**src/rtl/uart_pkt_pkg.sv**
```systemverilog
`default_nettype none
// =============================================================================
// Module : uart_pkt_pkg
// Purpose: Definitions shared by the UART sample packetizer: the packet sync
//          byte, the framing FSM state encoding, and a helper that returns the
//          packet length in bytes.
// Ports  : none (package)
// Rev    : 1.0  initial release
// =============================================================================
package uart_pkt_pkg;

   localparam logic [7:0] SYNC_BYTE = 8'hA5;

   typedef enum logic [2:0] {
      ST_IDLE    = 3'd0,
      ST_SYNC    = 3'd1,
      ST_SEQ     = 3'd2,
      ST_DATA    = 3'd3,
      ST_CSUM    = 3'd4,
      ST_GUARD   = 3'd5,
      ST_WAITRDY = 3'd6
   } pkt_state_e;

   // Sync + sequence + payload bytes, plus one checksum byte when enabled.
   function automatic int bytes_per_pkt(input int sample_w,
                                        input int samples_per_pkt,
                                        input bit csum_en);
      return 2 + samples_per_pkt * (sample_w / 8) + (csum_en ? 1 : 0);
   endfunction

endpackage
`default_nettype wire

```
**src/rtl/uart_sample_packetizer_sample_fifo.sv**
```systemverilog
`default_nettype none
// =============================================================================
// Module : sample_fifo
// Purpose: Synchronous FIFO with a registered occupancy count. The read port
//          is fall-through: rd_data always shows the oldest entry.
// Ports  : clk, reset_b (async, active-low)
//          push / wr_data  - write request (ignored while full)
//          pop  / rd_data  - read request (ignored while empty)
//          count           - entries held (registered)
//          full, empty     - decoded from count
// Rev    : 1.0  initial release
// =============================================================================
module sample_fifo #(
   parameter int WIDTH = 16,
   parameter int DEPTH = 16,
   parameter int AW    = 4
) (
   input  logic             clk,
   input  logic             reset_b,
   input  logic             push,
   input  logic [WIDTH-1:0] wr_data,
   input  logic             pop,
   output logic [WIDTH-1:0] rd_data,
   output logic [AW:0]      count,
   output logic             full,
   output logic             empty
);

   localparam logic [AW:0] FULL_COUNT = (AW+1)'(DEPTH);

   logic [WIDTH-1:0] mem_q [DEPTH];
   logic [AW-1:0]    wr_ptr_q, wr_ptr_d;
   logic [AW-1:0]    rd_ptr_q, rd_ptr_d;
   logic [AW:0]      count_q,  count_d;
   logic             do_push, do_pop;

   assign full    = (count_q == FULL_COUNT);
   assign empty   = (count_q == '0);
   assign count   = count_q;
   assign rd_data = mem_q[rd_ptr_q];
   assign do_push = push && !full;
   assign do_pop  = pop && !empty;

   // Pointers are exactly AW bits so they wrap at DEPTH without extra logic.
   always_comb begin
      wr_ptr_d = wr_ptr_q;
      rd_ptr_d = rd_ptr_q;
      count_d  = count_q;
      if (do_push) wr_ptr_d = wr_ptr_q + 1'b1;
      if (do_pop)  rd_ptr_d = rd_ptr_q + 1'b1;
      case ({do_push, do_pop})
         2'b10:   count_d = count_q + 1'b1;
         2'b01:   count_d = count_q - 1'b1;
         default: count_d = count_q;
      endcase
   end

   always_ff @(posedge clk or negedge reset_b) begin
      if (!reset_b) begin
         wr_ptr_q <= '0;
         rd_ptr_q <= '0;
         count_q  <= '0;
      end else begin
         wr_ptr_q <= wr_ptr_d;
         rd_ptr_q <= rd_ptr_d;
         count_q  <= count_d;
      end
   end

   // Storage needs no reset: entries are only read after being written.
   always_ff @(posedge clk) begin
      if (do_push) mem_q[wr_ptr_q] <= wr_data;
   end

endmodule
`default_nettype wire

```
**src/rtl/uart_sample_packetizer.sv**
```systemverilog
`default_nettype none
// =============================================================================
// Module : uart_sample_packetizer
// Purpose: Buffers samples and frames groups of SAMPLES_PER_PKT of them into
//          byte packets (sync, sequence, payload MSB-first, optional checksum)
//          paced to a UART transmitter via tx_ready / tx_write_en.
// Ports  : clk, reset_b (async, active-low)
//          sample_in/sample_valid/sample_ready - sample stream into the FIFO
//          tx_ready/tx_data/tx_write_en        - byte handshake to the UART
//          busy       - packet in progress
//          fifo_count - samples buffered
//          overflow   - sticky, a sample arrived while the FIFO was full
// Config : define UART_PKT_CHECKSUM_EN to append an XOR checksum byte
//          (sequence byte and payload bytes; sync byte excluded).
// Rev    : 1.0  initial release
// =============================================================================
module uart_sample_packetizer
   import uart_pkt_pkg::*;
#(
   parameter int SAMPLE_W        = 16,
   parameter int SAMPLES_PER_PKT = 4,
   parameter int FIFO_DEPTH      = 16,
   parameter int FIFO_AW         = 4,
   parameter int GUARD_CYCLES    = 4
) (
   input  logic                clk,
   input  logic                reset_b,
   input  logic [SAMPLE_W-1:0] sample_in,
   input  logic                sample_valid,
   output logic                sample_ready,
   input  logic                tx_ready,
   output logic [7:0]          tx_data,
   output logic                tx_write_en,
   output logic                busy,
   output logic [FIFO_AW:0]    fifo_count,
   output logic                overflow
);

   localparam int                BYTES_PER_SAMPLE = SAMPLE_W / 8;
   localparam int                GUARD_W     = (GUARD_CYCLES > 1) ? $clog2(GUARD_CYCLES) : 1;
   localparam logic [GUARD_W-1:0] GUARD_LAST = GUARD_W'(GUARD_CYCLES - 1);
   localparam logic [7:0]        BYTE_LAST   = 8'(BYTES_PER_SAMPLE - 1);
   localparam logic [7:0]        SAMPLE_LAST = 8'(SAMPLES_PER_PKT - 1);
   localparam logic [FIFO_AW:0]  PKT_THRESH  = (FIFO_AW+1)'(SAMPLES_PER_PKT);

   logic [SAMPLE_W-1:0] fifo_rd_data;
   logic                fifo_full, fifo_empty, fifo_pop;

   pkt_state_e          state_q, state_d, ret_state_q, ret_state_d;
   logic                last_q, last_d;
   logic [GUARD_W-1:0]  guard_cnt_q, guard_cnt_d;
   logic [7:0]          byte_idx_q, byte_idx_d;
   logic [7:0]          sample_idx_q, sample_idx_d;
   logic [SAMPLE_W-1:0] shreg_q, shreg_d;
   logic [7:0]          tx_data_q, tx_data_d;
   logic                tx_write_en_q, tx_write_en_d;
   logic                busy_q, busy_d;
   logic [7:0]          seq_q, seq_d;
   logic                overflow_q, overflow_d;
`ifdef UART_PKT_CHECKSUM_EN
   logic [7:0]          csum_q, csum_d;
`endif

   // Per-state byte selection feeding the common issue logic.
   logic                emit;
   logic [7:0]          byte_out;
   pkt_state_e          nxt_state;
   logic                nxt_last;
   logic                last_byte, last_sample;

   sample_fifo #(
      .WIDTH (SAMPLE_W),
      .DEPTH (FIFO_DEPTH),
      .AW    (FIFO_AW)
   ) u_fifo (
      .clk     (clk),
      .reset_b (reset_b),
      .push    (sample_valid),
      .wr_data (sample_in),
      .pop     (fifo_pop),
      .rd_data (fifo_rd_data),
      .count   (fifo_count),
      .full    (fifo_full),
      .empty   (fifo_empty)
   );

   assign sample_ready = !fifo_full;
   assign tx_data      = tx_data_q;
   assign tx_write_en  = tx_write_en_q;
   assign busy         = busy_q;
   assign overflow     = overflow_q;

   always_comb begin
      state_d       = state_q;
      ret_state_d   = ret_state_q;
      last_d        = last_q;
      guard_cnt_d   = guard_cnt_q;
      byte_idx_d    = byte_idx_q;
      sample_idx_d  = sample_idx_q;
      shreg_d       = shreg_q;
      tx_data_d     = tx_data_q;
      tx_write_en_d = 1'b0;
      busy_d        = busy_q;
      seq_d         = seq_q;
      overflow_d    = overflow_q | (sample_valid & fifo_full);
`ifdef UART_PKT_CHECKSUM_EN
      csum_d        = csum_q;
`endif
      emit          = 1'b0;
      byte_out      = tx_data_q;
      nxt_state     = ST_IDLE;
      nxt_last      = 1'b0;
      last_byte     = (byte_idx_q == BYTE_LAST);
      last_sample   = (sample_idx_q == SAMPLE_LAST);
      fifo_pop      = 1'b0;

      case (state_q)
         ST_IDLE: begin
            if (fifo_count >= PKT_THRESH) begin
               state_d = ST_SYNC;
               busy_d  = 1'b1;
            end
         end
         ST_SYNC: begin
            emit         = 1'b1;
            byte_out     = SYNC_BYTE;
            nxt_state    = ST_SEQ;
            byte_idx_d   = '0;
            sample_idx_d = '0;
`ifdef UART_PKT_CHECKSUM_EN
            csum_d       = '0;
`endif
         end
         ST_SEQ: begin
            emit      = 1'b1;
            byte_out  = seq_q;
            nxt_state = ST_DATA;
         end
         ST_DATA: begin
            emit = 1'b1;
            // First byte of a sample comes straight from the FIFO head; the
            // rest are shifted out of the holding register.
            byte_out = (byte_idx_q == 8'd0) ? fifo_rd_data[SAMPLE_W-1 -: 8]
                                            : shreg_q[SAMPLE_W-1 -: 8];
            if (last_byte && last_sample) begin
`ifdef UART_PKT_CHECKSUM_EN
               nxt_state = ST_CSUM;
`else
               nxt_last  = 1'b1;
`endif
            end else begin
               nxt_state = ST_DATA;
            end
            if (tx_ready) begin
               if (byte_idx_q == 8'd0) begin
                  fifo_pop = !fifo_empty;
                  shreg_d  = fifo_rd_data << 8;
               end else begin
                  shreg_d  = shreg_q << 8;
               end
               if (last_byte) begin
                  byte_idx_d   = '0;
                  sample_idx_d = sample_idx_q + 8'd1;
               end else begin
                  byte_idx_d   = byte_idx_q + 8'd1;
               end
            end
         end
`ifdef UART_PKT_CHECKSUM_EN
         ST_CSUM: begin
            emit     = 1'b1;
            byte_out = csum_q;
            nxt_last = 1'b1;
         end
`endif
         ST_GUARD: begin
            if (guard_cnt_q == GUARD_LAST) begin
               if (last_q) begin
                  state_d = ST_IDLE;
                  busy_d  = 1'b0;
                  seq_d   = seq_q + 8'd1;
               end else begin
                  state_d = ST_WAITRDY;
               end
            end else begin
               guard_cnt_d = guard_cnt_q + 1'b1;
            end
         end
         ST_WAITRDY: begin
            if (tx_ready) state_d = ret_state_q;
         end
         default: state_d = ST_IDLE;
      endcase

      // Common byte issue: register the byte, strobe once, enter the guard.
      if (emit && tx_ready) begin
         tx_data_d     = byte_out;
         tx_write_en_d = 1'b1;
         state_d       = ST_GUARD;
         guard_cnt_d   = '0;
         ret_state_d   = nxt_state;
         last_d        = nxt_last;
`ifdef UART_PKT_CHECKSUM_EN
         if (state_q == ST_SEQ || state_q == ST_DATA) csum_d = csum_q ^ byte_out;
`endif
      end
   end

   always_ff @(posedge clk or negedge reset_b) begin
      if (!reset_b) begin
         state_q       <= ST_IDLE;
         ret_state_q   <= ST_IDLE;
         last_q        <= 1'b0;
         guard_cnt_q   <= '0;
         byte_idx_q    <= '0;
         sample_idx_q  <= '0;
         shreg_q       <= '0;
         tx_data_q     <= 8'h00;
         tx_write_en_q <= 1'b0;
         busy_q        <= 1'b0;
         seq_q         <= 8'h00;
         overflow_q    <= 1'b0;
`ifdef UART_PKT_CHECKSUM_EN
         csum_q        <= 8'h00;
`endif
      end else begin
         state_q       <= state_d;
         ret_state_q   <= ret_state_d;
         last_q        <= last_d;
         guard_cnt_q   <= guard_cnt_d;
         byte_idx_q    <= byte_idx_d;
         sample_idx_q  <= sample_idx_d;
         shreg_q       <= shreg_d;
         tx_data_q     <= tx_data_d;
         tx_write_en_q <= tx_write_en_d;
         busy_q        <= busy_d;
         seq_q         <= seq_d;
         overflow_q    <= overflow_d;
`ifdef UART_PKT_CHECKSUM_EN
         csum_q        <= csum_d;
`endif
      end
   end

endmodule
`default_nettype wire

```
**config.mk**
```make
export PLATFORM = ihp-sg13g2
export DESIGN_NAME = uart_sample_packetizer
export DESIGN_NICKNAME = d
export VERILOG_FILES = /design/src/rtl/uart_pkt_pkg.sv /design/src/rtl/uart_sample_packetizer_sample_fifo.sv /design/src/rtl/uart_sample_packetizer.sv
export SDC_FILE = /design/constraint.sdc
export NUM_CORES = 1
export LEC_CHECK = 0
export ABC_AREA = 0
export BUFFER_PORTS_ARGS = -buffer_cell sg13g2_buf_1
export CAP_MARGIN = 10
export CELL_PAD_IN_SITES_DETAIL_PLACEMENT = 1
export CELL_PAD_IN_SITES_GLOBAL_PLACEMENT = 2
export CORE_MARGIN = 22
export CORE_UTILIZATION = 47
export DETAILED_ROUTE_END_ITERATION = 8
export PLACE_DENSITY = 0.79
export SLEW_MARGIN = 0
export SYNTH_ARGS = -nofsm -noshare
export SYNTH_HDL_FRONTEND = slang
export SYNTH_SLANG_ARGS = --single-unit
```
**constraint.sdc**
```tcl
create_clock -name clk -period 1.8 [get_ports clk]
set_clock_uncertainty 0.1 [all_clocks]
set_input_delay 0.45 -clock clk [delete_from_list [all_inputs] [get_ports clk]]
set_output_delay 0.45 -clock clk [all_outputs]
set_load 0.02 [all_outputs]
```
==> flow_summary.yaml <==
setup_path:
  crit_fanout: 8
  regToRegSetupSlack_ns: 0.19
  r2r_end: "tx_data[6]"
  arrival_ns: 1.70
  crit_required_ns: 1.89
  crit_start: "u_fifo.rd_ptr_q[0]"
  crit_end: "tx_data[6]"
  cp-start-kind: "flop"
  rr_worst_depth: 7
  crit_type: "reg -> reg"
  crit-reg2reg-launch: "u_fifo.rd_ptr_q[0]"
  critPathCaptureType: "flop"
pwr:
  combPwrFrac_pct: 24.9
  power.leakage_nw: 1790
  power.switching_w: 0.00602
  netSwitchingFraction_pct: 21.8
  clock_power_share_pct: 20.4
  internal-power_w: 0.0215
  seqPwrFrac_pct: 54.7
  cellPowerDensity_nw_per_um2: 863
  ir_worst_vdd_mv: 7.90
outcome:
  run_status: "finished clean"
synth:
  synth_area_um2: 27900
  yosysTopAreaCell: "dfrbpq_1"
  synth.area.top_cells: "dfrbpq_1 56%, mux2_1 18%, mux4_1 8.7%"
  synth_warnings: 1
  synth_area_per_cell_um2: 25.1
  ys_ff_latch: 320
  ys.flop_type: "dfrbpq_1"
  syn-instance-count: 1113
  synth_cell_types: 37
  ys_seq_area_share_pct: 56.2
  synth_top_area_share_pct: 56.2
layout:
  syn_to_final_growth_pct: 14.4
  design_area_um2: 31900
  fill_cells: 3403
  drive_above_1_share_pct: 8.36
  final_cells: 1471
  antenna_cells: 0
  nets: 1493
drt:
  drt_pass1_iterations: 4
  route.detailed.drc: 0
  wl_um: 48600
  drtIter0Drc: 347
  viasPerCell: 6.10
  vias: 8978
  ant_nets: 0
  wl_per_cell_um: 33.0
timing:
  finalCritPeriodShare_pct: 89.3
  slew_headroom_pct: 82.3
  hold_viol: 0
  max_freq_mhz: 622
  setup_viol: 0
  drv_slew: 0
  tightest_slew_ns: 0.445
  layout_min_cycle_time_ns: 1.61
  setup_tns_ns: 0
  rsz0062_at_grt: "false"
  drv_fanout: 0
placed_design:
  dp.cells: 1422
  hpwl_um: 36400
  routabilityCongestion: 0.474
  portBuffers: 36
  placed_area_um2: 29900
clock_network:
  cts_root_buffer: "buf_8"
  post-cts-setup-buffer-count: 0
  cts_tree: "done"
  cts_made_buffers: 49
  clk-insertion-delay-late_ns: 0.31
  clockBufferDepth: 3
  cts-resized-gates: 0
  clkSlewWorstSetupHoldPaths_ns: 0.03
  htreeDepth: 3
  hold_buffers: 0
  cts_sinks: 320
global_route:
  grt.total_usage_pct: 7.85
  grt_pass1_vias: 10300
  antenna_found_initial: 0
  gr-total-overflow: 0
  grt_pass1_wl_um: 74800
  grt_max_degree: 9
floorplan:
  die_w_um: 288
  die_height_um: 288
  dieArea_um2: 82800
  coreArea_um2: 58900
  start_util_pct: 47.4
  std_cell_rows: 64
  pin_count: 37
  taps: 0
min_path:
  holdCritPathClass: "reg -> reg"
  hold_path.startpoint: "seq_q[7]"
run:
  drv_cap: 0
## cell type report
class                      instances  area [µm²]  share of cell area [%]
inverter                          23         125                   0.392
sequential                       320       15700                    49.1
multi-input combinational        648       10400                    32.7
clock buffer                      49        2030                    6.35
timing repair buffer             175        1790                    5.61
tie                              256        1860                    5.82
## through the flow
step | setup WS (ns) | utilization, % | total power, W | hold WS (ns)
after global placement | 0.0482 | 50.8 | 0.0219 | 0.174
after detailed placement | 0.0190 | 50.8 | 0.0221 | 0.176
final | 0.193 | 54.2 | 0.0276 | 0.185
after global routing | 0.0870 | 54.2 | 0.0288 | 0.191
after CTS | 0.182 | 54.2 | 0.0278 | 0.187
after floorplan | 0.287 | - | 0.0202 | 0.160
## cells by family after synthesis
group / share of synthesized area (%)
buffers and inverters: 6.40
multiplexers: 26.3
AND/OR/NAND/NOR: 5.55
other: 0.0260
XOR/XNOR: 1.25
flip-flops: 56.2
AO/OA/AOI/OAI: 4.34
## worst min-delay path by stage
stage,cells after the start,slack [ns],endpoint
2_1_floorplan,1,0.16,seq_q[7]
4_1_cts,1,0.19,seq_q[7]
5_1_grt,1,0.19,seq_q[7]
3_3_place_gp,1,0.17,seq_q[7]
6_report,1,0.18,seq_q[7]
3_5_place_dp,2,0.18,busy
## power groups by stage
stage | logic (W) | registers, W | clock network, W
final | 0.00687 | 0.0151 | 0.00562
after global routing | 0.00751 | 0.0153 | 0.00593
after CTS | 0.00698 | 0.0151 | 0.00569
after detailed placement | 0.00693 | 0.0152 | 0
after global placement | 0.00681 | 0.0151 | 0
after floorplan | 0.00559 | 0.0146 | 0
## worst max-delay path: stages (launching register included)
cell and delay [ns]:
dfrbpq_1 0.31, buf_2 0.25, buf_1 0.19, mux4_1 0.26, a22oi_1 0.10, a21oi_1 0.11
a21oi_1 0.10, o21ai_1 0.06
## layer usage
layer / wire length, µm / share of wire [%] / global-route usage [%] / vias to the layer above
Metal2: 25500 / 53 / 18.6 / 4165
Metal3: 22900 / 47 / 13.3 / 32
Metal1: - / - / - / 4781
Metal5: 0 / 0 / 0 / -
Metal4: 111 / 0.23 / 0.0316 / 0
## cells in the mapped netlist (5+ instances only)
library cell,n
buf_16,5
nor4_1,6
inv_1,23
a21oi_1,42
nor2_1,16
mux4_1,64
dfrbpq_1,320
o21ai_1,53
buf_2,17
buf_1,59
xnor2_1,18
a21o_1,5
buf_8,30
and2_1,10
nand2b_1,10
nand2_1,41
nor3_1,6
xor2_1,6
nand3_1,22
buf_4,10
mux2_1,270
nor2b_1,23
a22oi_1,25
## cell usage in the layout (no fill, tap or decap), types with 4 or more instances in the layout
cell type,instances
nor4_2,4
buf_8,25
nand2_1,41
xor2_1,6
and2_1,10
buf_2,22
a21oi_1,42
a22oi_1,25
nor3_2,4
nand3_1,22
buf_16,42
tiehi,256
buf_1,115
a21o_1,5
o21ai_1,53
mux4_1,64
dfrbpq_1,320
buf_4,20
nor3_1,6
inv_1,23
xnor2_1,18
nand2b_1,10
nor4_1,6
nor2_1,16
mux2_1,270
nor2b_1,23
## state kept, by name, summed over array words and instances (netlist names)
name and cells:
overflow 1, seq_q 8, u_fifo.count 5, u_fifo.rd_ptr_q 4, byte_idx_q 8, busy 1, tx_write_en 1, u_fifo.mem_q 256
ret_state_q 2, guard_cnt_q 2, tx_data 8, last_q 1, sample_idx_q 8, u_fifo.wr_ptr_q 4, shreg_q 8, state_q 3
(Power assumes the default switching activity.)
